[config.mk]
export PLATFORM = asap7
export DESIGN_NAME = altera_tse_gxb_aligned_txsync
export DESIGN_NICKNAME = d
export VERILOG_FILES = /design/src/rtl/altera_tse_gxb_aligned_txsync_pkg.sv /design/src/rtl/altera_tse_gxb_aligned_txsync_idle_gen.sv /design/src/rtl/altera_tse_gxb_aligned_txsync.sv
export SDC_FILE = /design/constraint.sdc
export NUM_CORES = 1
export LEC_CHECK = 0
export BUFFER_PORTS_ARGS = -buffer_cell BUFx2_ASAP7_75t_R
export CORE_ASPECT_RATIO = 0.6
export CORE_UTILIZATION = 57
export CORNER = BC
export DETAILED_ROUTE_END_ITERATION = 7
export GPL_ROUTABILITY_DRIVEN = 0
export PLACE_DENSITY = 0.8
export SLEW_MARGIN = 0
export SYNTH_ARGS = -nofsm -noshare
export SYNTH_HDL_FRONTEND = slang
export SYNTH_SLANG_ARGS = --single-unit
export TNS_END_PERCENT = 20
[constraint.sdc]
# times in ps, capacitances in fF
create_clock -name clk -period 230 [get_ports clk]
set_clock_uncertainty 15 [all_clocks]
set_input_delay 34.5 -clock clk [delete_from_list [all_inputs] [get_ports clk]]
set_output_delay 34.5 -clock clk [all_outputs]
set_load 2 [all_outputs]
[src/rtl/altera_tse_gxb_aligned_txsync_pkg.sv]
// Shared definitions for the GXB TX sync alignment stage: code-group
// constants, state encoding, the symbol bundle and the family latency groups.
package altera_tse_gxb_aligned_txsync_pkg;

  localparam logic [7:0] K28_5 = 8'hBC;
  localparam logic [7:0] D16_2 = 8'h50;

  typedef enum logic [1:0] {
    ST_INIT  = 2'd0,
    ST_ALIGN = 2'd1,
    ST_RUN   = 2'd2
  } txsync_state_e;

  // One transmit symbol as presented to the GXB transmitter.
  typedef struct packed {
    logic [7:0] data;
    logic       ctrl;
    logic       forcedisp;
    logic       dispval;
  } gxb_sym_t;

  // Value of the output stage while in reset: K28.5, neutral disparity.
  localparam gxb_sym_t RESET_SYM = '{data: K28_5, ctrl: 1'b1, forcedisp: 1'b0, dispval: 1'b0};

  // Families whose transceiver interface needs one extra output register.
  function automatic bit family_has_extra_stage(input string family);
    return (family == "STRATIXIV")   ||
           (family == "ARRIAIIGX")   ||
           (family == "CYCLONEIVGX") ||
           (family == "HARDCOPYIV")  ||
           (family == "ARRIAIIGZ");
  endfunction

endpackage

[src/rtl/altera_tse_gxb_aligned_txsync_idle_gen.sv]
// Local /I2/ ordered-set generator: a free-running phase bit selecting
// K28.5 (phase 0) or D16.2 (phase 1). The phase is exported so the parent
// can judge ordered-set alignment of the PCS stream.
module altera_tse_txsync_idle_gen
  import altera_tse_gxb_aligned_txsync_pkg::*;
(
  input  logic     clk,
  input  logic     reset_n,
  output logic     phase,
  output gxb_sym_t idle_sym
);

  logic phase_q;
  logic phase_d;

  // Phase advances every clock, independent of the parent state.
  always_comb begin
    phase_d = ~phase_q;
  end

  // Phase register.
  always_ff @(posedge clk or negedge reset_n) begin
    if (!reset_n) begin
      phase_q <= 1'b0;
    end else begin
      phase_q <= phase_d;
    end
  end

  // Idle symbol for the current phase; generated idles never force disparity.
  always_comb begin
    idle_sym.data      = phase_q ? D16_2 : K28_5;
    idle_sym.ctrl      = ~phase_q;
    idle_sym.forcedisp = 1'b0;
    idle_sym.dispval   = 1'b0;
  end

  assign phase = phase_q;

endmodule

[src/rtl/altera_tse_gxb_aligned_txsync.sv]
// TX sync alignment stage between the 1000BASE-X PCS encoder and the GXB
// transmitter. Sources /I2/ idles until the transceiver is ready and the
// PCS stream presents K28.5 on an even ordered-set boundary, then passes
// PCS symbols through. Odd-position K28.5 in RUN is counted, not resynced.
module altera_tse_gxb_aligned_txsync
  import altera_tse_gxb_aligned_txsync_pkg::*;
#(
  parameter string       DEVICE_FAMILY = "ARRIAGX",
  parameter int unsigned SETTLE_CYCLES = 16,
  parameter int unsigned ALIGN_TIMEOUT = 255
) (
  input  logic       clk,
  input  logic       reset_n,
  input  logic [7:0] altpcs_datain,
  input  logic       altpcs_ctrlenable,
  input  logic       altpcs_forcedisp,
  input  logic       altpcs_dispval,
  input  logic       tx_ready,
  output logic [7:0] alt_datain,
  output logic       alt_ctrlenable,
  output logic       alt_forcedisp,
  output logic       alt_dispval,
  output logic       tx_sync,
  output logic       tx_align_err,
  output logic [7:0] tx_misalign_cnt
);

  localparam bit         EXTRA_STAGE  = family_has_extra_stage(DEVICE_FAMILY);
  localparam logic [7:0] SETTLE_LAST  = 8'(SETTLE_CYCLES - 1);
  localparam logic [7:0] TIMEOUT_LAST = 8'(ALIGN_TIMEOUT - 1);

  logic          rdy_meta_q;
  logic          rdy_s_q;
  gxb_sym_t      reg1_q;
  gxb_sym_t      pcs_sym;
  txsync_state_e state_q,        state_d;
  logic [7:0]    settle_cnt_q,   settle_cnt_d;
  logic [7:0]    timeout_cnt_q,  timeout_cnt_d;
  logic          align_err_q,    align_err_d;
  logic [7:0]    misalign_cnt_q, misalign_cnt_d;
  gxb_sym_t      out_q,          out_d;
  logic          sync_q,         sync_d;
  logic          pcs_is_k285;
  logic          phase;
  gxb_sym_t      idle_sym;
  gxb_sym_t      final_sym;
  logic          final_sync;

  altera_tse_txsync_idle_gen u_idle_gen (
    .clk      (clk),
    .reset_n  (reset_n),
    .phase    (phase),
    .idle_sym (idle_sym)
  );

  assign pcs_sym = '{data: altpcs_datain, ctrl: altpcs_ctrlenable,
                     forcedisp: altpcs_forcedisp, dispval: altpcs_dispval};

  assign pcs_is_k285 = reg1_q.ctrl && (reg1_q.data == K28_5);

  // Two-flop synchroniser for tx_ready and the single PCS input register.
  always_ff @(posedge clk or negedge reset_n) begin
    if (!reset_n) begin
      rdy_meta_q <= 1'b0;
      rdy_s_q    <= 1'b0;
      reg1_q     <= '0;
    end else begin
      rdy_meta_q <= tx_ready;
      rdy_s_q    <= rdy_meta_q;
      reg1_q     <= pcs_sym;
    end
  end

  // Next-state, counters and output selection. The output register follows
  // the next state so the first PCS symbol leaves on the handover cycle and
  // idles resume on the cycle INIT is entered.
  always_comb begin
    state_d        = state_q;
    settle_cnt_d   = settle_cnt_q;
    timeout_cnt_d  = timeout_cnt_q;
    align_err_d    = align_err_q;
    misalign_cnt_d = misalign_cnt_q;

    if ((state_q == ST_RUN) && pcs_is_k285 && phase && (misalign_cnt_q != 8'hFF)) begin
      misalign_cnt_d = misalign_cnt_q + 8'd1;
    end

    if (!rdy_s_q) begin
      state_d       = ST_INIT;
      settle_cnt_d  = '0;
      timeout_cnt_d = '0;
    end else begin
      case (state_q)
        ST_INIT: begin
          if (settle_cnt_q == SETTLE_LAST) begin
            state_d       = ST_ALIGN;
            settle_cnt_d  = '0;
            timeout_cnt_d = '0;
          end else begin
            settle_cnt_d = settle_cnt_q + 8'd1;
          end
        end
        ST_ALIGN: begin
          if (pcs_is_k285 && !phase) begin
            state_d       = ST_RUN;
            timeout_cnt_d = '0;
          end else if (timeout_cnt_q == TIMEOUT_LAST) begin
            align_err_d   = 1'b1;
            timeout_cnt_d = '0;
          end else begin
            timeout_cnt_d = timeout_cnt_q + 8'd1;
          end
        end
        ST_RUN: begin
        end
        default: begin
          state_d = ST_INIT;
        end
      endcase
    end

    sync_d = (state_d == ST_RUN);
    out_d  = sync_d ? reg1_q : idle_sym;
  end

  // FSM, counters and registered outputs.
  always_ff @(posedge clk or negedge reset_n) begin
    if (!reset_n) begin
      state_q        <= ST_INIT;
      settle_cnt_q   <= '0;
      timeout_cnt_q  <= '0;
      align_err_q    <= 1'b0;
      misalign_cnt_q <= '0;
      out_q          <= RESET_SYM;
      sync_q         <= 1'b0;
    end else begin
      state_q        <= state_d;
      settle_cnt_q   <= settle_cnt_d;
      timeout_cnt_q  <= timeout_cnt_d;
      align_err_q    <= align_err_d;
      misalign_cnt_q <= misalign_cnt_d;
      out_q          <= out_d;
      sync_q         <= sync_d;
    end
  end

  generate
    if (EXTRA_STAGE) begin : g_extra_stage
      gxb_sym_t out_dly_q,  out_dly_d;
      logic     sync_dly_q, sync_dly_d;

      // Extra retiming stage; tx_sync is delayed with the data.
      always_comb begin
        out_dly_d  = out_q;
        sync_dly_d = sync_q;
      end

      // Extra output register.
      always_ff @(posedge clk or negedge reset_n) begin
        if (!reset_n) begin
          out_dly_q  <= RESET_SYM;
          sync_dly_q <= 1'b0;
        end else begin
          out_dly_q  <= out_dly_d;
          sync_dly_q <= sync_dly_d;
        end
      end

      assign final_sym  = out_dly_q;
      assign final_sync = sync_dly_q;
    end else begin : g_direct
      assign final_sym  = out_q;
      assign final_sync = sync_q;
    end
  endgenerate

  assign alt_datain      = final_sym.data;
  assign alt_ctrlenable  = final_sym.ctrl;
  assign alt_forcedisp   = final_sym.forcedisp;
  assign alt_dispval     = final_sym.dispval;
  assign tx_sync         = final_sync;
  assign tx_align_err    = align_err_q;
  assign tx_misalign_cnt = misalign_cnt_q;

endmodule

==> metrics, run 1 <==
run status finished clean; total number of vias 2385; cell area after synthesis 33.2 sq um; cell area reported after detailed placement 40.0 sq um; worst-case clock buffer depth 2; multi-input gate area in the final layout 11.4 sq um; Hold WC Path Type in2reg; post-layout min period 223 ps; setup repair after global routing missed its margin no; final number of setup-violating endpoints 0; layout net count 363; storage element area 19.7 sq um; placed cells 344; count of final max-slew check failures 0; share of total power in the clock network 0.406; post-CTS sizing 0; startpoint type of the worst setup path register; Max-cap violations 0; wire length after detailed routing 622 um; setup TNS 0 ps; pin count of the biggest net entering global routing 28; CP Class reg2reg; DR pass1 iterations 4; utilization of the core after routing 0.790; Slew @ Worst Pin 63.5 ps; Antenna Nets Post-Route 0; number of vias per cell after detailed routing 6.08; horizontal extent of the die 11.8 um; Switching Share 0.297; Antenna Cells 0; die outline area 93.7 sq um; number of placement rows 21; count of distinct cell types in the synthesized netlist 29; count of yosys warnings during synthesis 1; proportion of register bits with asynchronous set or reset after synthesis 1.00; max frequency 4490 MHz; setup repair bufs after CTS 0; cell area power density 10900 mW/mm^2; Fillers 248; proportion of layout cells with a drive suffix above 1 0.363; clock slew at reported path FFs 35 ps; post-route insts no fill 392; Net Switching 0.141 mW; Leakage Power 21.1 nW; number of hold buffers added after CTS 40; Crit. End Element register; input/output buffers 34; number of global-route vias before repair 2216; design area 43.8 sq um; number of buffers inserted during clock tree synthesis 5; portion of total power attributed to sequential cells 0.491; detailed-route DRC error count 0; number of standard cells after synthesis 207; required arrival time at the worst endpoint 246 ps; vertical extent of the die 7.91 um; 1st-iter DRT viols 35; Int Power 0.335 mW; WP data arrival 238 ps; worst-case headroom to the max-slew limit 0.802; most frequent standard cell in the layout excluding fill and tap cells BUFx2; worst-skew pair later-pin latency 44 ps; number of sinks handled by clock tree synthesis 52; relative area change from synthesis to final layout 32.0%; H-Tree Level Count 2; Initial Util 0.598; Post-DP HPWL 427 um; CTS Root Cell BUFx2; portion of the post-synthesis area used by sequential elements 0.595; combinational power share 0.104; VDD IR max 5.65 mV; top-level I/O count 35; peak fanout along the critical path 5; endpoints failing hold 0; core area 55.4 sq um; crit share post-route 0.968; first-pass GRT wire length 1.00 mm; synthesized area divided by synthesized cell count 0.160 sq um; TritonCTS clock tree built; most frequent cells in the layout 79 x BUFx2, 52 x DFFASRHQNx1, 52 x TIEHIx1, 40 x INVx1, 12 x OR4x1; GRT Overall Usage 0.0852; WL/cell 1.59 um; GR Overflow Total 0; Seq cells post-synth 52; flip-flop cell with the highest count after synthesis DFFASRHQNx1
-- path summary, 6_finish.rpt --
| path | start | endpoint | slack, ps | cells past startpoint |
|---|---|---|---|---|
| min | altpcs_datain[2] | reg1_q[5]$_DFF_PN0_ | 7 | 4 |
| max reg2reg | reg1_q[10]$_DFF_PN0_ | tx_misalign_cnt[5]$_DFFE_PN0P_ | 7 | 5 |
| max | reg1_q[10]$_DFF_PN0_ | tx_misalign_cnt[5]$_DFFE_PN0P_ | 7 | 5 |
| max in group asynchronous | reset_n | tx_misalign_cnt[0]$_DFFE_PN0P_ | 136 | 5 |
| min reg2reg | rdy_meta_q$_DFF_PN0_ | rdy_s_q$_DFF_PN0_ | 17 | 1 |
| min in group asynchronous | reset_n | alt_ctrlenable$_DFF_PN1_ | 9 | 4 |
-- per-layer routing --
layer | track usage | wire length, um
M5 | 0.0238 | 21
M2 | 0.201 | 226
M4 | 0.0304 | 75
M3 | 0.166 | 299
M7 | 0 | 0
M6 | 0 | 0
-- power groups by stage --
stage | Sequential, mW | Clock [mW] | Combinational (mW)
2_1_floorplan | 0.240 | 0 | 0.0182
3_3_place_gp | 0.241 | 0 | 0.0334
3_5_place_dp | 0.241 | 0 | 0.0336
4_1_cts | 0.234 | 0.195 | 0.0482
5_1_grt | 0.234 | 0.203 | 0.0519
6_report | 0.234 | 0.193 | 0.0493
-- critical path, cell delays in order, from the launching register on --
cell	delay [ps]
DFFASRHQNx1	51
OR4x1	33
OR2x2	23
OR5x1	41
OR3x1	25
XNOR2x2	21
-- flip-flops by register name (all words and copies together) (netlist names), 2 cells and up --
signal / flops
settle_cnt_q: 8
state_q: 2
timeout_cnt_q: 8
alt_datain: 8
tx_misalign_cnt: 8
reg1_q: 11
-- synth_stat cells (2+ instances only) --
master	instances	area (sq um)
AOI21x1	6	0.700
NAND2x1	9	0.787
OA21x2	3	0.306
OAI21x1	4	0.467
AND4x1	3	0.306
XOR2x2	2	0.321
OA211x2	2	0.233
AO21x2	6	0.612
OR2x2	5	0.437
AND5x1	2	0.233
AO21x1	8	0.700
NOR2x1	11	0.962
OR3x1	10	0.875
XNOR2x2	6	0.962
OR4x1	12	1.22
AND3x1	10	0.875
AND2x2	6	0.525
INVx1	40	1.75
DFFASRHQNx1	52	19.7
-- metrics by stage --
step                      hold slack [ps]  setup slack [ps]  power [mW]
after floorplan                     -6.29              23.7       0.258
after global placement               16.1              17.7       0.274
after detailed placement             16.3              15.1       0.274
after CTS                            6.48              8.09       0.477
after global routing                 5.43              2.53       0.489
final                                7.33              7.41       0.476
-- logic make-up (layout without fill, tap and decap cells) --
kind of cell,Yosys count,in the layout,share of synthesized area
compound gates,32,32,0.103
xor+xnor,9,9,0.0440
buf+inv,43,135,0.0616
flops,52,52,0.595
other cells,1,52,0.00132
simple gates,70,70,0.196
-- cell type report --
class,instances,area share
multi-input combinational,111,0.259
inverter,41,0.0416
clock inverter,1,0.00233
clock buffer,7,0.0177
sequential,52,0.450
tap,42,0.0280
tie,52,0.0520
timing repair buffer,86,0.149
Power figures use the tool's default switching activity.
==> run 2: changes to the inputs <==
--- a/config.mk
+++ b/config.mk
@@ -7,11 +7,10 @@
 export LEC_CHECK = 0
 export BUFFER_PORTS_ARGS = -buffer_cell BUFx2_ASAP7_75t_R
 export CORE_ASPECT_RATIO = 0.6
-export CORE_UTILIZATION = 57
+export CORE_UTILIZATION = 35
 export CORNER = BC
 export DETAILED_ROUTE_END_ITERATION = 7
 export GPL_ROUTABILITY_DRIVEN = 0
-export PLACE_DENSITY = 0.8
 export SLEW_MARGIN = 0
 export SYNTH_ARGS = -nofsm -noshare
 export SYNTH_HDL_FRONTEND = slang
==> run 2 against run 1 <==
  * Maximum frequency increased by 0.39%
  * Total power decreased by 2.7%
  * Sequential power about the same
  * Final area increased by 0.60%
  * Via count decreased by 3.6%
  * Worst hold slack got worse by 3.4 ps
  * Sequential cell count unchanged
  * Worst setup slack improved by 0.86 ps
  * Critical path depth unchanged
  * Clock-buffer cell count decreased by 2
==> metrics, run 2 (synthesized netlist as in run 1, its figures left out) <==
setup TNS 0 ps (unchanged); VDD IR max 3.52 mV (was 5.65 mV); share of total power in the clock network 0.389 (was 0.406); crit share post-route 0.964 (was 0.968); endpoints failing hold 0 (unchanged); total number of vias 2300 (was 2385); most frequent cells in the layout 74 x BUFx2, 52 x DFFASRHQNx1, 52 x TIEHIx1, 40 x INVx1, 12 x OR4x1 (was 79 x BUFx2, 52 x DFFASRHQNx1, 52 x TIEHIx1, 40 x INVx1, 12 x OR4x1); clock slew at reported path FFs 22 ps (was 35 ps); TritonCTS clock tree built (unchanged); startpoint type of the worst setup path register (unchanged); number of vias per cell after detailed routing 5.69 (was 6.08); required arrival time at the worst endpoint 247 ps (was 246 ps); Net Switching 0.149 mW (was 0.141 mW); max frequency 4510 MHz (was 4490 MHz); number of buffers inserted during clock tree synthesis 5 (unchanged); worst-case clock buffer depth 2 (unchanged); setup repair bufs after CTS 0 (unchanged); Slew @ Worst Pin 56.4 ps (was 63.5 ps); setup repair after global routing missed its margin no (unchanged); worst-skew pair later-pin latency 45 ps (was 44 ps); H-Tree Level Count 2 (unchanged); run status finished clean (unchanged); proportion of layout cells with a drive suffix above 1 0.363 (unchanged); register with the most flip-flops reg1_q (unchanged); WP data arrival 238 ps (about the same); Fillers 458 (was 248); count of final max-slew check failures 0 (unchanged); most frequent standard cell in the layout excluding fill and tap cells BUFx2 (unchanged); combinational power share 0.107 (was 0.104); number of flip-flops in the largest register 11 (unchanged); Int Power 0.314 mW (was 0.335 mW); CTS Root Cell BUFx4 (was BUFx2); relative area change from synthesis to final layout 32.8% (was 32.0%); DR pass1 iterations 2 (was 4); pin count of the biggest net entering global routing 21 (was 28); placed cells 356 (was 344); core area 91.3 sq um (was 55.4 sq um); R2R Setup Slk 8 ps (was 7 ps); first-pass GRT wire length 977 um (was 1.00 mm); detailed-route DRC error count 0 (unchanged); GRT Overall Usage 0.0549 (was 0.0852); number of sinks handled by clock tree synthesis 52 (unchanged); Leakage Power 21.0 nW (was 21.1 nW); post-route insts no fill 404 (was 392); horizontal extent of the die 14.6 um (was 11.8 um); post-layout min period 222 ps (was 223 ps); GR Overflow Total 0 (unchanged); number of placement rows 27 (was 21); portion of total power attributed to sequential cells 0.503 (was 0.491); Post-DP HPWL 432 um (was 427 um); worst-case headroom to the max-slew limit 0.824 (was 0.802); Antenna Nets Post-Route 0 (unchanged); layout net count 363 (unchanged); top-level I/O count 35 (unchanged); wire length after detailed routing 587 um (was 622 um); WL/cell 1.45 um (was 1.59 um); 1st-iter DRT viols 32 (was 35); multi-input gate area in the final layout 11.4 sq um (unchanged); Hold WC Path Type in2async (was in2reg); Antenna Cells 0 (unchanged); Max-cap violations 0 (unchanged); Initial Util 0.363 (was 0.598); number of global-route vias before repair 2170 (was 2216); input/output buffers 34 (unchanged); vertical extent of the die 9.54 um (was 7.91 um); Switching Share 0.322 (was 0.297); storage element area 19.7 sq um (unchanged); CP Class reg2reg (unchanged); Crit. End Element register (unchanged); peak fanout along the critical path 5 (unchanged); final number of setup-violating endpoints 0 (unchanged); die outline area 139 sq um (was 93.7 sq um); cell area power density 10500 mW/mm^2 (was 10900 mW/mm^2)
==> run 2: changes by cell type in the layout (fill, tap and decap cells not counted), sizes merged <==
cell  change
BUF       -2
INV       +2
==> run 2: path summary, 6_finish.rpt <==
path                                      start                        endpoint  depth (start not counted)
max                         reg1_q[2]$_DFF_PN0_  tx_misalign_cnt[5]$_DFFE_PN0P_                          5
min in group clk                       tx_ready            rdy_meta_q$_DFF_PN0_                          4
max in group asynchronous               reset_n  tx_misalign_cnt[0]$_DFFE_PN0P_                          5
min reg2reg                rdy_meta_q$_DFF_PN0_               rdy_s_q$_DFF_PN0_                          1
max reg2reg                 reg1_q[2]$_DFF_PN0_  tx_misalign_cnt[5]$_DFFE_PN0P_                          5
min                                     reset_n         alt_datain[3]$_DFF_PN1_                          4
==> run 2: layout make-up <==
cell class                 count  share of cell area
clock buffer                   5              0.0116
clock inverter                 3             0.00629
inverter                      41              0.0414
multi-input combinational    111               0.258
sequential                    52               0.448
tap                           54              0.0358
tie                           52              0.0517
timing repair buffer          86               0.148
==> run 2: per-stage QoR <==
| step | hold slack [ps] | setup WS [ps] | utilization | area (sq um) | power [mW] |
|---|---|---|---|---|---|
| 2_1_floorplan | -6.29 | 23.7 | - | 35.4 | 0.258 |
| 3_3_place_gp | 15.9 | 13.8 | 0.442 | 40.3 | 0.275 |
| 3_5_place_dp | 16.5 | 13.0 | 0.442 | 40.3 | 0.275 |
| 4_1_cts | 4.37 | 8.40 | 0.482 | 44.0 | 0.467 |
| 5_1_grt | 3.10 | 3.78 | 0.482 | 44.0 | 0.479 |
| 6_report | 3.95 | 8.27 | 0.482 | 44.0 | 0.463 |
==> run 2: critical path: stages (launching register included) <==
cell	delay [ps]
DFFASRHQNx1	49
OR4x1	33
OR2x2	23
OR5x1	41
OR3x1	25
XNOR2x2	21
==> run 2: what timing repair did <==
item	4_1_cts	5_1_grt
hold buffers	40	0
hold endpoints to repair	31	0
gates resized for setup	0	0
==> run 2: metal layers <==
layer / wire (um) / vias to the layer above / GRT usage
M7: 0 / - / 0
M6: 0 / 0 / 0
M5: 12 / 0 / 0.00781
M4: 61 / 18 / 0.0269
M3: 255 / 114 / 0.0996
M2: 258 / 1265 / 0.135
M1: - / 903 / -
==> run 2: power by group through the flow <==
stage                     combinational, mW  clock (mW)  sequential [mW]
after floorplan                      0.0182           0            0.240
after global placement               0.0343           0            0.240
after detailed placement             0.0346           0            0.240
after CTS                            0.0492       0.184            0.233
after global routing                 0.0527       0.193            0.234
final                                0.0497       0.180            0.233
